==> config.mk <==
export PLATFORM = ihp-sg13g2
export DESIGN_NAME = pc_ras
export DESIGN_NICKNAME = d
export VERILOG_FILES = /design/src/rtl/pc_ras.sv
export SDC_FILE = /design/constraint.sdc
export NUM_CORES = 1
export LEC_CHECK = 0
export ABC_AREA = 1
export ABC_CLOCK_PERIOD_IN_PS = 2100
export BUFFER_PORTS_ARGS = -buffer_cell sg13g2_buf_2
export CAP_MARGIN = 25
export CORE_ASPECT_RATIO = 0.7
export CORE_UTILIZATION = 40
export DETAILED_ROUTE_END_ITERATION = 8
export SETUP_SLACK_MARGIN = 0.5
export SYNTH_ARGS = -nofsm -noshare
export SYNTH_HDL_FRONTEND = slang
export SYNTH_SLANG_ARGS = --single-unit
==> constraint.sdc <==
create_clock -name Clk1 -period 2.1 [get_ports Clk1]
set_clock_uncertainty 0.05 [all_clocks]
set_input_delay 0.21 -clock Clk1 [delete_from_list [all_inputs] [get_ports Clk1]]
set_output_delay 0.21 -clock Clk1 [all_outputs]
set_load 0.005 [all_outputs]
==> src/rtl/pc_ras.sv <==
// pc_ras: program counter with an integrated return-address stack.
// Chooses the next instruction-fetch address each cycle. In priority order the
// sources are: a popped return address, a call target, a branch target, and the
// sequential increment. Calls push the address after the current one onto a
// circular return stack. When the stack is full, a push overwrites the oldest entry.
// Ports:
//   Clk1         clock; all state updates on its rising edge
//   rst          synchronous active-high reset, overrides every other input
//   stall        hold all state; requests presented this cycle are dropped
//   branch_en    jump to branch_addr
//   branch_addr  branch target
//   call_en      push iAddr+INC and jump to call_addr
//   call_addr    call target
//   ret_en       pop top of stack into iAddr (increment if the stack is empty)
//   iAddr        registered fetch address
//   ras_count    number of valid stack entries
//   ras_full     registered: ras_count == RAS_DEPTH
//   ras_empty    registered: ras_count == 0
//   ras_ovf      sticky: a push happened while full
//   ras_unf      sticky: a pop happened while empty
module pc_ras #(
    parameter int unsigned ADDR_W    = 32'd16,
    parameter int unsigned RST_VEC   = 32'd0,
    parameter int unsigned INC       = 32'd1,
    parameter int unsigned RAS_DEPTH = 32'd8
) (
    input  logic                             Clk1,
    input  logic                             rst,
    input  logic                             stall,
    input  logic                             branch_en,
    input  logic [ADDR_W-1:0]                branch_addr,
    input  logic                             call_en,
    input  logic [ADDR_W-1:0]                call_addr,
    input  logic                             ret_en,
    output logic [ADDR_W-1:0]                iAddr,
    output logic [$clog2(RAS_DEPTH+1)-1:0]   ras_count,
    output logic                             ras_full,
    output logic                             ras_empty,
    output logic                             ras_ovf,
    output logic                             ras_unf
);

    localparam int unsigned CNT_W = $clog2(RAS_DEPTH + 32'd1);
    localparam int unsigned PTR_W = $clog2(RAS_DEPTH);

    localparam logic [ADDR_W-1:0] RST_ADDR = ADDR_W'(RST_VEC);
    localparam logic [ADDR_W-1:0] INC_VAL  = ADDR_W'(INC);
    localparam logic [CNT_W-1:0]  DEPTH_C  = CNT_W'(RAS_DEPTH);
    localparam logic [PTR_W-1:0]  PTR_MAX  = PTR_W'(RAS_DEPTH - 32'd1);

    // The write pointer indexes the slot that the next push fills.
    // The top entry sits one slot below it, modulo RAS_DEPTH.
    function automatic logic [PTR_W-1:0] ptr_inc(input logic [PTR_W-1:0] p);
        if (p == PTR_MAX) begin
            return PTR_W'(0);
        end else begin
            return p + PTR_W'(1);
        end
    endfunction

    function automatic logic [PTR_W-1:0] ptr_dec(input logic [PTR_W-1:0] p);
        if (p == PTR_W'(0)) begin
            return PTR_MAX;
        end else begin
            return p - PTR_W'(1);
        end
    endfunction

    logic [ADDR_W-1:0] iaddr_r;
    logic [ADDR_W-1:0] stack_r [RAS_DEPTH];
    logic [PTR_W-1:0]  wr_ptr_r;
    logic [CNT_W-1:0]  count_r;
    logic              full_r;
    logic              empty_r;
    logic              ovf_r;
    logic              unf_r;

    logic [ADDR_W-1:0] seq_addr_s;
    logic [ADDR_W-1:0] iaddr_nxt_s;
    logic [PTR_W-1:0]  wr_ptr_nxt_s;
    logic [CNT_W-1:0]  count_nxt_s;
    logic              ovf_nxt_s;
    logic              unf_nxt_s;
    logic              push_s;

    // The sequential address wraps modulo 2^ADDR_W because of the operand width.
    assign seq_addr_s = iaddr_r + INC_VAL;

    // Next-state selection; priority is stall > ret > call > branch > increment.
    always_comb begin
        iaddr_nxt_s  = iaddr_r;
        wr_ptr_nxt_s = wr_ptr_r;
        count_nxt_s  = count_r;
        ovf_nxt_s    = ovf_r;
        unf_nxt_s    = unf_r;
        push_s       = 1'b0;
        if (stall) begin
            iaddr_nxt_s = iaddr_r;
        end else if (ret_en) begin
            if (count_r != CNT_W'(0)) begin
                iaddr_nxt_s  = stack_r[ptr_dec(wr_ptr_r)];
                wr_ptr_nxt_s = ptr_dec(wr_ptr_r);
                count_nxt_s  = count_r - CNT_W'(1);
            end else begin
                iaddr_nxt_s = seq_addr_s;
                unf_nxt_s   = 1'b1;
            end
        end else if (call_en) begin
            push_s       = 1'b1;
            iaddr_nxt_s  = call_addr;
            wr_ptr_nxt_s = ptr_inc(wr_ptr_r);
            // When full, the write slot already holds the oldest entry,
            // so the push replaces it and the count stays at RAS_DEPTH.
            if (count_r == DEPTH_C) begin
                ovf_nxt_s = 1'b1;
            end else begin
                count_nxt_s = count_r + CNT_W'(1);
            end
        end else if (branch_en) begin
            iaddr_nxt_s = branch_addr;
        end else begin
            iaddr_nxt_s = seq_addr_s;
        end
    end

    // Control state registers. full and empty are decoded from the next count
    // so that they stay aligned with the registered ras_count.
    always_ff @(posedge Clk1) begin
        if (rst) begin
            iaddr_r  <= RST_ADDR;
            wr_ptr_r <= PTR_W'(0);
            count_r  <= CNT_W'(0);
            full_r   <= 1'b0;
            empty_r  <= 1'b1;
            ovf_r    <= 1'b0;
            unf_r    <= 1'b0;
        end else begin
            iaddr_r  <= iaddr_nxt_s;
            wr_ptr_r <= wr_ptr_nxt_s;
            count_r  <= count_nxt_s;
            full_r   <= (count_nxt_s == DEPTH_C);
            empty_r  <= (count_nxt_s == CNT_W'(0));
            ovf_r    <= ovf_nxt_s;
            unf_r    <= unf_nxt_s;
        end
    end

    // Stack storage is not reset; its contents are meaningless while count is 0.
    always_ff @(posedge Clk1) begin
        if (rst) begin
            stack_r <= stack_r;
        end else if (push_s) begin
            stack_r[wr_ptr_r] <= seq_addr_s;
        end else begin
            stack_r <= stack_r;
        end
    end

    assign iAddr     = iaddr_r;
    assign ras_count = count_r;
    assign ras_full  = full_r;
    assign ras_empty = empty_r;
    assign ras_ovf   = ovf_r;
    assign ras_unf   = unf_r;

endmodule

==> results of run 1 <==
-- cells by family after synthesis --
| logic type | count (synthesis) | synth area share (%) |
|---|---|---|
| AOI/OAI and AO/OA | 296 | 20.13 |
| and+or+nand+nor | 292 | 16.70 |
| DFF | 155 | 53.34 |
| buffers and inverters | 131 | 6.092 |
| muxes | 25 | 3.186 |
| xor gates and xnor gates | 5 | 0.5098 |
| other | 1 | 0.05098 |
-- final timing paths --
kind | from | slack (ns) | depth (start not counted) | end
hold reg to reg | ras_unf$_SDFFE_PP0P_ | 0.25 | 2 | ras_unf$_SDFFE_PP0P_
setup reg to reg | iAddr[1]$_SDFFE_PP0N_ | 0.29 | 13 | iAddr[15]$_SDFFE_PP0N_
hold / removal | stall | 0.05 | 2 | iAddr[11]$_SDFFE_PP0N_
setup / recovery | iAddr[1]$_SDFFE_PP0N_ | 0.29 | 13 | iAddr[15]$_SDFFE_PP0N_
-- placed cells by master (no fill, tap or decap), types with 3 or more instances in the layout --
cell,count
a21o_1,6
a21oi_1,93
a21oi_2,52
a221oi_1,22
a22oi_1,22
buf_1,112
buf_16,16
buf_2,96
buf_4,4
buf_8,46
dfrbpq_1,152
dfrbpq_2,3
inv_1,62
inv_2,6
mux2_1,25
nand2_1,42
nand2_2,18
nand2b_1,19
nand3_1,29
nand3b_1,4
nand4_1,3
nor2_1,136
nor2_2,4
nor2b_1,7
nor3_1,14
nor3_2,6
nor4_1,3
o21ai_1,101
tiehi,155
xnor2_1,4
-- critical path: cells and delay by family, from the launching register on --
family | cells | cell delay, ns
AOI/OAI and AO/OA | 1 | 0.05
buffers and inverters | 4 | 0.34
DFF | 1 | 0.19
and+or+nand+nor | 8 | 1.04
-- layout make-up --
cell class | count | area, sq um
Tie cell | 155 | 1125
Timing Repair Buffer | 225 | 2048
Clock buffer | 49 | 1504
Clock inverter | 5 | 27.22
Inverter | 65 | 399.2
Fill cell | 1972 | 16060
Multi-Input combinational cell | 618 | 6127
Sequential cell | 155 | 7599
-- through the flow --
step / setup slack [ns] / area (sq um)
2_1_floorplan: 0.4653 / 15360
3_3_place_gp: 0.2244 / 16200
3_5_place_dp: 0.05904 / 16200
4_1_cts: 0.3262 / 18400
5_1_grt: 0.1416 / 18830
6_report: 0.2937 / 18830
-- state kept, by name (all words and copies together) (netlist names) --
register / count
ras_empty: 1
ras_unf: 1
iAddr: 16
ras_count: 4
wr_ptr_r: 3
ras_ovf: 1
ras_full: 1
stack_r: 128
-- metal layers --
metal,routed length [um],up-vias,track usage [%]
Metal1,-,3790,-
Metal2,16620,3382,19.77
Metal3,16490,163,15.98
Metal4,856,10,0.02663
Metal5,53,-,0
-- power by group through the flow --
stage	Sequential (mW)	Combinational (mW)	Clock [mW]
6_report	4.69	0.956	3.31
5_1_grt	4.72	1.07	3.45
4_1_cts	4.69	0.882	3.32
3_5_place_dp	4.71	0.817	0
3_3_place_gp	4.71	0.806	0
2_1_floorplan	4.67	0.560	0
-- timing repair --
| action | CTS | global route |
|---|---|---|
| setup endpoints to repair | 76 | 105 |
| pin swaps | 22 | 27 |
| setup buffers | 47 | 13 |
| gates resized for setup | 60 | 68 |
| endpoints found under the hold margin | 0 | 0 |
==> flow_summary.yaml, run 1 <==
sta:
  fin_crit_sh_pct: 86.01
  relSlewSlack_pct: 89.04
  fmax_ghz: 0.5536
  whs_ns: 0.05187
  worst_pin_slew_ns: 0.2748
  rsz0062_at_grt: "true"
  final-setup-viol-count: 0
  period_minus_slack_ns: 1.806
  finalSetupTns_ns: 0
  hold_viol: 0
  slew_violations: 0
  drv_fanout: 1
critical_path:
  cp.required_ns: 2.29
  arrival_ns: 2.00
  cp-start-kind: "register"
  max_stage_delay_ns: 0.20
  end_kind: "register"
  crit_path_max_fanout: 3
  path_class: "register to register"
  cp_cell_sequence: "nand2_2, nor3_2, nand4_1, buf_2, nor3_2, nand4_1, nor3_2, nand3_1, buf_1, buf_1, buf_1, nand3_1, a21oi_1"
  critical_path.slowest_cell: "nand4_1"
routing:
  viasPerCell: 5.774
  wirelength_um: 34020
  vias: 7345
  routedWlPerCell_um: 26.74
  drtAntennaViolNets: 0
  remaining_drc_errors: 0
  drt_iter0_markers: 407
  first_pass_iters: 5
global_routing:
  first_global_vias: 7603
  grt_pass1_wl_um: 51260
  grt.overflow.total: 0
  grt.total_usage_pct: 8.850
  grt_max_degree: 17
  grt_antenna_before_repair: 0
die:
  pin_count: 62
  coreArea_sq_um: 34890
  num_rows: 41
  die_h_um: 192.8
  die_area_sq_um: 50240
  nWellTaps: 0
  floorplan.initialDensity_pct: 40.81
  fp.dieW_um: 260.5
power_and_ir_drop:
  power_mw: 8.953
  max-vdd-ir-drop_mv: 5.066
  intPower_mw: 7.197
  p_sw_mw: 1.755
  p_comb_share_pct: 10.7
  swShare_pct: 19.60
  seq_power_share_pct: 52.4
  clkPwrFrac_pct: 37.0
  p_per_area_nw_per_um2: 475.5
  power_leakage_nw: 1115
clocking:
  cts_tree: "done"
  h-tree-depth: 5
  clockBufferDepth: 3
  worstSkewPairLatency_ns: 0.37
  clk_pin_slew_ns: 0.03
  cts_sinks: 155
  ctsHoldBuffers: 0
  cts_buffers: 49
  cts-root-buf: "buf_8"
outcome:
  status: "finished, violations left"
  violations: "max-fanout violations"
synthesis:
  netlist-cell-type-count: 27
  synth_top_area_cell: "dfrbpq_1"
  synth_area_sq_um: 14240
  synth_most_common_cell: "dfrbpq_1"
  synthTopCellsByCount: "dfrbpq_1 (155), a21oi_1 (145), nor2_1 (140)"
  ys_warn_count: 1
  synthTopCellsByArea: "dfrbpq_1 (53%), a21oi_1 (9.2%), nor2_1 (7.1%)"
  yosysTopAreaCellShare_pct: 53.34
  synth_seq_area_share_pct: 53.34
  ys.flop_type: "dfrbpq_1"
  ys_ff_latch: 155
  avgSynthCellArea_sq_um: 15.73
  syn_inst: 905
run:
  cap_violations: 0
placement:
  io_buffers: 61
  dp.cells: 1158
  dp_hpwl_um: 24840
  place_congestion: 0.4931
layout:
  syn_to_final_growth_pct: 32.25
  drive_above_1_share_pct: 20.13
  final_cell_count_no_fill: 1272
  fin_util_pct: 53.97
  diodes: 0
  final_nets: 1307
hold_path:
  hold_class: "primary input to register"
Power figures use the tool's default switching activity.
==> run 2, diff against run 1 <==
Settings changed: PLACE_DENSITY_LB_ADDON set to 0.25.
==> flow_summary.yaml, run 2 (synthesis results as in run 1) <==
outcome:
  status: "finished, violations left"
  violations: "max-fanout violations"
die:
  floorplan.initialDensity_pct: 40.81
  die_area_sq_um: 50240
  num_rows: 41
  die_h_um: 192.8
  pin_count: 62
  nWellTaps: 0
  coreArea_sq_um: 34890
  fp.dieW_um: 260.5
sta:
  final-setup-viol-count: 0
  finalSetupTns_ns: 0
  slew_violations: 0
  worst_pin_slew_ns: 0.3341
  timing.final.ws_setup_ns: 0.3237
  relSlewSlack_pct: 86.68
  hold_viol: 0
  rsz0062_at_grt: "true"
  fmax_ghz: 0.5630
  period_minus_slack_ns: 1.776
  drv_fanout: 1
  fin_crit_sh_pct: 84.59
layout:
  drive_above_1_share_pct: 19.14
  fillers: 1974
  multiInputGateArea_sq_um: 6109
  final_cell_mix: "tiehi (155), dfrbpq_1 (152), nor2_1 (137)"
  final_nets: 1294
  largest_reg_flops: 128
  syn_to_final_growth_pct: 30.55
  diodes: 0
  top_register: "stack_r"
  layout_commonest_cell: "tiehi"
  seq_area_sq_um: 7599
critical_path:
  crit_path_max_fanout: 2
  path_class: "register to register"
  arrival_ns: 1.95
  end_kind: "register"
  cp.required_ns: 2.28
  cp-start-kind: "register"
clocking:
  clk_pin_slew_ns: 0.03
  h-tree-depth: 5
  cts_sinks: 155
  cts-root-buf: "buf_8"
  ctsHoldBuffers: 0
  worstSkewPairLatency_ns: 0.37
  cts_buffers: 49
  cts_tree: "done"
  clockBufferDepth: 3
power_and_ir_drop:
  power_leakage_nw: 1125
  max-vdd-ir-drop_mv: 10.59
  p_per_area_nw_per_um2: 478.7
routing:
  first_pass_iters: 5
  drt_iter0_markers: 330
  drtAntennaViolNets: 0
  remaining_drc_errors: 0
  viasPerCell: 5.758
  routedWlPerCell_um: 26.22
  vias: 7249
  wirelength_um: 33010
placement:
  io_buffers: 61
  dp_hpwl_um: 24920
  place_ws_ns: 0.1380
  place_congestion: 0.4681
global_routing:
  grt.overflow.total: 0
  grt_max_degree: 17
  grt_pass1_wl_um: 50440
  grt.total_usage_pct: 8.692
  first_global_vias: 7666
  grt_antenna_before_repair: 0
run:
  cap_violations: 0
hold_path:
  hold_class: "primary input to register"
## run 2: changes by cell type in the layout (fill, tap and decap cells not counted), moves of 2 or more
cell	change
buf_8	-7
a21oi_1	+6
a21oi_2	-6
buf_2	-5
nor3_1	-3
nor3_2	+3
buf_1	-2
nor2b_1	+2
nor2b_2	-2
## run 2: per-layer routing
metal	routed length (um)	track usage, %	part of all wire [%]
Metal4	851	0.02663	2.6
Metal2	15600	18.76	47
Metal3	16520	16.19	50
Metal5	44	0	0.13
## run 2: area by class of cell
cell class / count / area share, %
timing repair buffer: 212 / 9.889
tie: 155 / 6.052
sequential: 155 / 40.88
clock buffer: 49 / 8.093
clock inverter: 5 / 0.1464
inverter: 65 / 2.070
multi-input combinational: 618 / 32.87
## run 2: through the flow
stage / total power [mW] / hold WS, ns / instances / utilization, % / instance area (sq um)
final: 8.897 / 0.09989 / 1259 / 53.27 / 18590
after global routing: 9.204 / 0.08491 / 1259 / 53.27 / 18590
after CTS: 8.849 / 0.07515 / 1247 / 51.97 / 18130
after detailed placement: 5.529 / 0.2343 / 1164 / 46.46 / 16210
after global placement: 5.506 / 0.2330 / 1164 / 46.46 / 16210
after floorplan: 5.229 / 0.2193 / 1059 / - / 15360
## run 2: path summary, 6_finish.rpt
kind                                            start               endpoint  slack (ns)  cells past startpoint
worst max-delay path            iAddr[1]$_SDFFE_PP0N_  iAddr[6]$_SDFFE_PP0N_        0.32                     17
worst min register to register   ras_ovf$_SDFFE_PP0P_   ras_ovf$_SDFFE_PP0P_        0.24                      2
worst min-delay path                     call_addr[6]  iAddr[6]$_SDFFE_PP0N_         0.1                      4
worst max register to register  iAddr[1]$_SDFFE_PP0N_  iAddr[6]$_SDFFE_PP0N_        0.32                     17
## run 2: report_power, final
part           internal, mW  switching, mW
sequential             4.55          0.139
clock                  2.26           1.03
combinational         0.363          0.553
total                  7.17           1.72
## run 2: timing repair
item,4_1_cts,5_1_grt
gates resized for setup,42,75
endpoints found under the hold margin,0,0
setup buffers,29,12
pin swaps,15,19
setup endpoints to repair,86,92
## run 2: critical path, stage by stage (launching register included)
cell      delay, ns
dfrbpq_2       0.18
nand2_2        0.06
nor3_2         0.14
nand3_1        0.17
buf_1          0.11
buf_2          0.08
buf_1          0.06
buf_1          0.06
buf_1          0.06
buf_1          0.07
buf_1          0.07
buf_2          0.09
nand2_2        0.03
nand2_2        0.06
a21oi_2        0.07
a21oi_2        0.04
nand2b_1       0.09
a221oi_1       0.15
